$ cat src/rtl/hazard_ctrl_pkg.sv
// rtl/hazard_ctrl_pkg.sv - shared state/rule encodings and hazard priority helper for hazard_ctrl
// Statistics counters are built only with HAZARD_STATS_EN; STAT_W_DEF is their default width.
package hazard_ctrl_pkg;

  typedef enum logic [1:0] {
    ST_RUN    = 2'd0,
    ST_HALT   = 2'd1,
    ST_RESUME = 2'd2
  } state_t;

  // Per-cycle control rule actually applied to the pipeline
  typedef enum logic [2:0] {
    R_NONE   = 3'd0,
    R_HOLD   = 3'd1,
    R_BRANCH = 3'd2,
    R_STALL  = 3'd3,
    R_JUMP   = 3'd4
  } rule_t;

  localparam int STAT_W_DEF = 32;

  // A taken branch makes the ID instruction wrong-path, so it outranks load-use
  function automatic rule_t pick_hazard(input logic branch_taken,
                                        input logic load_use,
                                        input logic jump_id);
    if (branch_taken)  return R_BRANCH;
    else if (load_use) return R_STALL;
    else if (jump_id)  return R_JUMP;
    else               return R_NONE;
  endfunction

endpackage

$ cat src/rtl/hazard_ctrl_go_edge_detect.sv
// rtl/hazard_ctrl_go_edge_detect.sv - registered copy of go and its rising-edge pulse
module go_edge_detect (
  input  logic clk,
  input  logic rst,
  input  logic go,
  output logic rise
);

  logic go_q;

  always_ff @(posedge clk or posedge rst) begin
    if (rst) go_q <= 1'b0;
    else     go_q <= go;
  end

  assign rise = go & ~go_q;

endmodule

$ cat src/rtl/hazard_ctrl.sv
// rtl/hazard_ctrl.sv - pipeline sequencing controller: syscall halt/resume plus hazard priority decode
// Optional load-use/flush statistics counters enabled by HAZARD_STATS_EN.
module hazard_ctrl
  import hazard_ctrl_pkg::*;
#(
  parameter int STAT_W = STAT_W_DEF
) (
  input  logic              clk,
  input  logic              rst,
  input  logic              syscall_ex,
  input  logic              show,
  input  logic              go,
  input  logic              load_use,
  input  logic              branch_taken,
  input  logic              jump_id,
  output logic              pc_enable,
  output logic              ifid_enable,
  output logic              ifid_flush,
  output logic              idex_flush,
  output logic              halted,
  output logic [STAT_W-1:0] stall_cnt,
  output logic [STAT_W-1:0] flush_cnt
);

  state_t state, next_state;
  rule_t  rule;
  rule_t  hazard_rule;
  logic   go_rise;

  go_edge_detect u_go_edge (
    .clk  (clk),
    .rst  (rst),
    .go   (go),
    .rise (go_rise)
  );

  always_ff @(posedge clk or posedge rst) begin
    if (rst) state <= ST_RUN;
    else     state <= next_state;
  end

  assign hazard_rule = pick_hazard(branch_taken, load_use, jump_id);

  // RESUME ignores syscall_ex so the halting syscall can drain out of EX
  always_comb begin
    next_state = state;
    rule       = R_NONE;
    case (state)
      ST_RUN: begin
        if (syscall_ex && !show) begin
          rule       = R_HOLD;
          next_state = ST_HALT;
        end else begin
          rule = hazard_rule;
        end
      end
      ST_HALT: begin
        rule = R_HOLD;
        if (go_rise) next_state = ST_RESUME;
      end
      ST_RESUME: begin
        rule       = hazard_rule;
        next_state = ST_RUN;
      end
      default: begin
        rule       = R_HOLD;
        next_state = ST_RUN;
      end
    endcase
  end

  always_comb begin
    pc_enable   = 1'b1;
    ifid_enable = 1'b1;
    ifid_flush  = 1'b0;
    idex_flush  = 1'b0;
    case (rule)
      R_HOLD: begin
        pc_enable   = 1'b0;
        ifid_enable = 1'b0;
      end
      R_BRANCH: begin
        ifid_flush = 1'b1;
        idex_flush = 1'b1;
      end
      R_STALL: begin
        pc_enable   = 1'b0;
        ifid_enable = 1'b0;
        idex_flush  = 1'b1;
      end
      R_JUMP: begin
        ifid_flush = 1'b1;
      end
      default: ;
    endcase
  end

  assign halted = (state == ST_HALT);

`ifdef HAZARD_STATS_EN
  logic [STAT_W-1:0] stall_q;
  logic [STAT_W-1:0] flush_q;

  // HOLD is never counted, so both counters stay frozen while halted
  always_ff @(posedge clk or posedge rst) begin
    if (rst) begin
      stall_q <= '0;
      flush_q <= '0;
    end else begin
      if (rule == R_STALL)
        stall_q <= stall_q + STAT_W'(1);
      if (rule == R_BRANCH || rule == R_JUMP)
        flush_q <= flush_q + STAT_W'(1);
    end
  end

  assign stall_cnt = stall_q;
  assign flush_cnt = flush_q;
`else
  assign stall_cnt = '0;
  assign flush_cnt = '0;
`endif

endmodule

$ cat config.mk
export PLATFORM = ihp-sg13g2
export DESIGN_NAME = hazard_ctrl
export DESIGN_NICKNAME = d
export VERILOG_FILES = /design/src/rtl/hazard_ctrl_pkg.sv /design/src/rtl/hazard_ctrl_go_edge_detect.sv /design/src/rtl/hazard_ctrl.sv
export SDC_FILE = /design/constraint.sdc
export NUM_CORES = 1
export LEC_CHECK = 0
export ABC_AREA = 1
export BUFFER_PORTS_ARGS = -buffer_cell sg13g2_buf_2
export CAP_MARGIN = 20
export CORE_AREA = 22 22 85 88
export CTS_CLUSTER_SIZE = 5
export DETAILED_ROUTE_END_ITERATION = 10
export DIE_AREA = 0 0 107 110
export PLACE_DENSITY = 0.56
export SLEW_MARGIN = 40
export SYNTH_ARGS = -nofsm -noshare
export SYNTH_HDL_FRONTEND = slang
export SYNTH_SLANG_ARGS = --single-unit
$ cat constraint.sdc
create_clock -name clk -period 0.8 [get_ports clk]
set_input_delay 0.04 -clock clk [delete_from_list [all_inputs] [get_ports clk]]
set_output_delay 0.04 -clock clk [all_outputs]
set_load 0.02 [all_outputs]
# ---- Yosys cells after proc, flatten, opt, wreduce, memory -nomap -nowiden
# Index checks and enable logic that the tools add are counted.
dict set report op_classes {
  n_eq_ne 8
  muxes 11
  bitwise_logic 2
  reduce_logical 7
}
# operator n
set ops {}
lappend ops {{two-way mux 3 bit} 4}
lappend ops {{== test 3 x 2 -> 1 bit (second input constant)} 2}
lappend ops {{case mux 3 bit (2 select lines)} 1}
lappend ops {{OR reduction 2 bit} 3}
lappend ops {{two-way mux 2 bit} 2}
lappend ops {{case mux 2 bit (2 select lines)} 1}
lappend ops {{== test 3 x 1 -> 1 bit (second input constant)} 1}
lappend ops {{== test 3 bit (second input constant)} 1}
lappend ops {{two-way mux 1 bit} 3}
lappend ops {{== test 2 x 1 -> 1 bit (second input constant)} 1}
lappend ops {{== test 2 bit (second input constant)} 1}
lappend ops {{logical NOT 2 bit} 1}
lappend ops {{!= test 2 x 1 -> 1 bit (second input constant)} 1}
lappend ops {{!= test 2 bit (second input constant)} 1}
lappend ops {{AND reduction 2 bit} 1}
lappend ops {{bitwise AND 1 bit} 1}
lappend ops {{logical AND 1 bit} 1}
lappend ops {{logical NOT 1 bit} 1}
lappend ops {{NOT 1 bit} 1}
dict set report totals {
  ff_bits 3
  input_bits 8
  out_inout_bits 69
  wordCells 30
}

# ---- Depth between registers and ports, before layout
# Gate-level depths: netlist of run 1.
dict set report logic_depth {
  depth_word 8
  depth_mapped 5
  ltp_nobuf 4
}

# ---- Cells and area by module
# From an unflattened synthesis of run 1, not the netlist that was laid out.
dict set report hier_totals {
  hier_cells 90
  area_unflattened_um2 798.3
}
# module instances cells_per_inst area_per_inst_um2 seq_area_each_um2
set modules_own_cells {}
lappend modules_own_cells {hazard_ctrl 1 86 725.8 98.0}
lappend modules_own_cells {go_edge_detect 1 4 72.6 49.0}

# ---- Worst setup path before layout of run 1
# Ideal clock, no wire load.
dict set report synth_timing {
  kind {register to register}
  startpoint {register state[0]}
  endpoint {register state[0]}
  setup_time_ns 0.127
  t_arrival_ns 0.513
  required_time_ns 0.673
  setup_slack_ns 0.160
  path_stages_with_launch 5
  period_less_slack_ns 0.640
  path_cell_list {dfrbpq_1 inv_4 nor2_1 o21ai_1 o21ai_1}
}
dict set report synth_via {
  elab_chain_len 3
  elab_cells_between_ends 6
  cone_classes {eq/ne: 3; mux: 1; reduce/logical: 2}
}
# element line_no
set synth_lines {}
lappend synth_lines {{start: declaration} hazard_ctrl.sv:25} ;# state_t state, next_state;
lappend synth_lines {{start signal: assignment} hazard_ctrl.sv:39} ;# else state <= next_state;
lappend synth_lines {{== test 2 x 1 -> 1 bit (*)} n/a}
lappend synth_lines {{named net halted} hazard_ctrl.sv:20} ;# output logic halted,
lappend synth_lines {{!= test 2 x 1 -> 1 bit (no line)} n/a}
lappend synth_lines {{AND reduction 2 bit (no line)} n/a}
# Mark *: on every way through the listed nets, which the timed path passes. The rest lies on a longest branch.
# A chain may end at the register's enable or synchronous reset.

# ---- Worst setup path after layout of run 1
dict set report layout_timing {
  startpoint {register state[1]}
  endpoint {output port ifid_flush}
}
dict set report layout_via {
  elab_chain_len 5
  elab_cells_between_ends 7
  cone_classes {eq/ne: 3; mux: 2; reduce/logical: 2}
}
# element line_no
set layout_lines {}
lappend layout_lines {{== test 2 bit / logical NOT 2 bit (equally long branches)} hazard_ctrl.sv:48} ;# case (state)
lappend layout_lines {{case mux 3 bit (2 select lines) (*)} hazard_ctrl.sv:48}
lappend layout_lines {{== test 3 x 2 -> 1 bit / == test 3 bit (equally long branches)} hazard_ctrl.sv:77} ;# case (rule)
lappend layout_lines {{OR reduction 2 bit (no line) (*)} n/a}
lappend layout_lines {{two-way mux 1 bit (*)} hazard_ctrl.sv:77}
lappend layout_lines {{end: declaration} hazard_ctrl.sv:18} ;# output logic ifid_flush,
# Every way passes the cells marked *; elsewhere a longest branch is shown, timed or not.

==> flow_summary.ini, run 1 <==
[status]
status = finished, final reports clean

[floorplan]
die-area_um2 = 11770
n_tap_cell = 0
die_h_um = 110
core_area_um2 = 4041
pin_count = 77
num_rows = 17
dieWidth_um = 107
initial_core_util_pct = 19.17

[yosys]
synth_seq_cells = 3
synth_top_area_share_pct = 60.89
postSynthCellCount = 87
post_synth.cell_area_avg_um2 = 8.905
yosysMostFrequentCell = buf_1
synth_seq_area_share_pct = 18.97
ys_warn_count = 1
synth_common_cells = buf_1, inv_1, dfrbpq_1, nand2_1, o21ai_1
yosysTopAreaCell = buf_1
synth_cell_types = 16
synth_area_leaders = buf_1, dfrbpq_1, inv_1
syn_area_um2 = 774.7
synth-main-ff-cell = dfrbpq_1

[timing]
fin_crit_ns = 0.7247
setup_tns_ns = 0
finalSetupViolations = 0
final-hold-violation-count = 0
slew_viol_final = 0
slew_headroom_pct = 94.34
rsz0062_at_grt = false
fanout_violations = 0
clock.fmax_mhz = 1380
fin_crit_sh_pct = 90.59
worst-slew-pin-transition_ns = 0.1418
fin_skew_ns = 0.0006928

[clock_network]
cts_tree = done
root_buffer = buf_2
clkTransAtPathRegs_ns = 0.03
cts_max_path_buffers = 2
htreeDepth = 1
clkLatencyLatePin_ns = 0.13
clock_sinks = 3
cts_buffers = 3

[setup_path]
worst_path_largest_cell_delay_ns = 0.19
startpoint = state[1]
path_max_fanout = 3
arrival_ns = 0.68
cp_num_buf_inv = 1
endpoint_kind = primary output
cp_slowest_cell = dfrbpq_2
critPathKind = reg -> out
worstPathRequired_ns = 0.76
crit_chain = nor2_2 -> nand2_2 -> nand3_1 -> nor2b_1 -> buf_2
cp_top_family = simple AND/OR/NAND/NOR gates
crit_path_start_kind = register
r2r-start = state[1]

[route]
antenna_left = 0
wl_per_cell_um = 23.80
drt_iter0_drc = 26
drc = 0
vias_per_cell = 2.686
firstDrtPassIters = 4
num_vias = 282
routed_wl_um = 2499

[layout]
drive_above_1_share_pct = 20.00
area_growth_pct = 23.65
final_cells = 105
antenna_cells = 0
nets = 114

[global_routing]
grt_pass1_vias = 326
overflow = 0
grt_usage_pct = 2.866
antenna_found_initial = 0
grt_pass1_wl_um = 3189
grt_max_degree = 5

[min_path]
min_path_type = in -> async

[pwr]
p_leak_nw = 192.3
total_power_w = 0.0006528
peakVddDrop_mv = 6.981
p_per_area_nw_per_um2 = 681.4

[placement]
portBuffers = 12
dp_cells = 97
dp_hpwl_um = 2350
globalplace.congestion = 0.5624

[job]
timing.max_cap.violations = 0
-- cells in the final DEF (no fill, tap or decap), types with 2 or more instances in the layout --
cell      count
buf_2        14
tielo        64
inv_2         2
buf_1         3
dfrbpq_1      2
o21ai_1       2
inv_1         4
nand2_1       2
-- cell type report --
class	count	area, um2
Multi-Input combinational cell	12	108.9
Fill cell	299	3083
Tie cell	64	464.5
Clock buffer	3	27.22
Timing Repair Buffer	16	161.5
Clock inverter	1	5.443
Sequential cell	3	148.8
Inverter	6	41.73
-- final timing paths --
kind	to	cells after the start	slack [ns]
worst min register to register	state[1]	1	0.27
worst max-delay path	ifid_flush	5	0.08
worst min-delay path	state[1]	2	0.15
max in group asynchronous	state[0]	2	0.63
worst max register to register	state[0]	4	0.22
min in group clk	state[0]	4	0.16
-- report_power, final --
group | internal (W) | switching (W)
clock network | 0.0000767 | 0.0000458
registers | 0.000227 | 0.00000989
logic | 0.0000737 | 0.000219
total | 0.000378 | 0.000275
-- repair_timing --
item,4_1_cts,5_1_grt
gates resized for setup,0,3
endpoints found under the setup margin,0,3
hold buffers,1,0
setup buffers,0,3
endpoints found under the hold margin,1,0
-- routing by layer --
metal | share of wire [%] | routed length, um | vias to the layer above | GRT usage (%)
Metal1 | - | - | 170 | -
Metal4 | 0.24 | 6 | 0 | 0
Metal5 | 0 | 0 | - | 0
Metal3 | 45 | 1113 | 2 | 4.172
Metal2 | 55 | 1378 | 110 | 7.680
-- through the flow --
| step | setup WS (ns) | hold WS, ns | instance area [um2] | utilization [%] |
|---|---|---|---|---|
| 3_3_place_gp | 0.2251 | 0.1377 | 869.1 | 21.51 |
| 3_5_place_dp | 0.2102 | 0.1392 | 869.1 | 21.51 |
| 6_report | 0.07530 | 0.1494 | 958.0 | 23.71 |
| 5_1_grt | 0.008629 | 0.1531 | 958.0 | 23.71 |
| 2_1_floorplan | 0.1602 | 0.07223 | 1232 | - |
| 4_1_cts | 0.06236 | 0.1051 | 918.1 | 22.72 |
-- kinds of logic (layout without fill, tap and decap cells) --
logic type / after synthesis / count (layout) / synth area share [%]
AOI/OAI and AO/OA: 3 / 3 / 3.513
buffers and inverters: 71 / 26 / 66.04
and+or+nand+nor: 9 / 9 / 10.54
DFF: 3 / 3 / 18.97
other: 1 / 64 / 0.9368
-- registers in the layout (all words and copies together) (netlist names) --
name	flops
u_go_edge.go_q	1
state	2
Note: power is estimated with default switching activity, not from simulation.
==> inputs of run 2 (changes only) <==
Settings changed: CORE_AREA 22 22 85 88 to 18 18 81 84, DIE_AREA 0 0 107 110 to 0 0 99 102, PLACE_DENSITY 0.56 to 0.54.
Clock period 0.8 ns to 0.9 ns, I/O delays scaled along.
==> flow_summary.ini, run 2 (synthesis gave the netlist of run 1 again) <==
[route]
antenna_left = 0
drc = 0
num_vias = 268
routed_wl_um = 2082
wl_per_cell_um = 20.41
vias_per_cell = 2.627
firstDrtPassIters = 2
drt_iter0_drc = 9

[global_routing]
grt_usage_pct = 2.649
grt_pass1_vias = 304
overflow = 0
grt_pass1_wl_um = 2635
grt_max_degree = 5
antenna_found_initial = 0

[timing]
finalSetupViolations = 0
fin_crit_ns = 0.7284
clock.fmax_mhz = 1373
slew_headroom_pct = 94.64
slew_viol_final = 0
fanout_violations = 0
fin_skew_ns = 0.001102
setup_tns_ns = 0
worst-slew-pin-transition_ns = 0.1344
rsz0062_at_grt = false
fin_crit_sh_pct = 80.93
final-hold-violation-count = 0

[floorplan]
num_rows = 17
dieWidth_um = 99
core_area_um2 = 4010
die_h_um = 102
initial_core_util_pct = 19.32
die-area_um2 = 10100
n_tap_cell = 0
pin_count = 77

[setup_path]
arrival_ns = 0.68
path_max_fanout = 3
cp_slowest_cell = dfrbpq_1
timing.rr.end = state[0]
worst_path_largest_cell_delay_ns = 0.20
r2r_cells = 4
cp_top_family = simple AND/OR/NAND/NOR gates
critPathKind = reg -> out
crit_path_start_kind = register
cp_num_cells = 5
r2r-start = state[0]
cp_num_buf_inv = 1
worstPathRequired_ns = 0.85
reg2reg_slack_ns = 0.36
endpoint_kind = primary output
crit_chain = nor2_2 -> nand2_2 -> nand3_1 -> nor2b_1 -> buf_2

[placement]
globalplace.congestion = 0.5636
portBuffers = 12
placed_cell_area_um2 = 869.1
dp_hpwl_um = 1961

[pwr]
swShare_pct = 42.28
p_switching_w = 0.0002341
p_int_w = 0.0003194
p_per_area_nw_per_um2 = 603.2
p_leak_nw = 191.7
p_comb_share_pct = 42.3
peakVddDrop_mv = 2.124
seqPwrFrac_pct = 37.9
p_clk_share_pct = 19.8

[clock_network]
postCtsSetupBuffers = 0
htreeDepth = 1
clkLatencyLatePin_ns = 0.13
clock_sinks = 3
root_buffer = buf_2
cts_buffers = 3
cts_max_path_buffers = 2
clkTransAtPathRegs_ns = 0.03
cts_tree = done

[min_path]
min_path_type = in -> reg
hold_depth = 3
whs_endpoint = state[0]
min_from = syscall_ex

[layout]
area_growth_pct = 18.50
nets = 111
antenna_cells = 0
drive_above_1_share_pct = 18.63
reg_top3 = state x2, u_go_edge.go_q x1
final_common_cell = tielo
fin_area_um2 = 918.1
largest_reg_flops = 2
final_cell_mix = tielo, buf_2, inv_1, dfrbpq_1
regMostFlops = state

[status]
status = finished, final reports clean

[job]
timing.max_cap.violations = 0
run 2: worst max path at each step:
stage | start | end | slack, ns
6_report | state[1] | ifid_flush | 0.17
5_1_grt | state[1] | ifid_flush | 0.10
4_1_cts | state[1] | ifid_flush | 0.16
3_5_place_dp | state[1] | ifid_flush | 0.31
3_3_place_gp | state[1] | ifid_flush | 0.32
2_1_floorplan | state[0] | state[0] | 0.26
run 2: layer usage:
layer   global-route usage (%)  up-vias  wire [um]
Metal5                       0        -          0
Metal4                       0        0          3
Metal3                   3.939        2        972
Metal2                   6.958      101       1106
Metal1                       -      165          -
run 2: area by class of cell:
| cell class | count | area [um2] |
|---|---|---|
| sequential | 3 | 147.0 |
| clock buffer | 3 | 27.22 |
| tie | 64 | 464.5 |
| fill | 299 | 3092 |
| inverter | 6 | 39.92 |
| timing repair buffer | 13 | 125.2 |
| multi-input combinational | 12 | 108.9 |
| clock inverter | 1 | 5.443 |
run 2: power groups by stage:
stage | Clock (W) | Sequential [W] | Combinational (W)
final | 0.000109 | 0.000210 | 0.000234
after global routing | 0.000122 | 0.000210 | 0.000257
after CTS | 0.000113 | 0.000210 | 0.000221
after detailed placement | 0 | 0.000211 | 0.000220
after global placement | 0 | 0.000211 | 0.000220
after floorplan | 0 | 0.000211 | 0.000228
run 2: repair_timing:
item                                   CTS  global route
gates resized for setup                  0             0
hold buffers                             0             1
endpoints found under the hold margin    0             1
run 2: worst register-to-register path, stage delays in order, from the launching register on:
cell and delay (ns):
dfrbpq_1 0.20, inv_4 0.04, nor2_1 0.07, o21ai_1 0.06, o21ai_1 0.04
run 2: per-stage QoR:
step	cells	hold WS, ns	setup WS (ns)	utilization [%]	total power (W)
floorplan	150	0.07723	0.2602	-	0.0004390
global placement	97	0.1427	0.3218	21.67	0.0004309
detailed placement	97	0.1447	0.3134	21.67	0.0004319
CTS	101	0.004051	0.1581	22.49	0.0005434
global route	102	0.1100	0.1041	22.90	0.0005896
finish	102	0.1034	0.1716	22.90	0.0005538
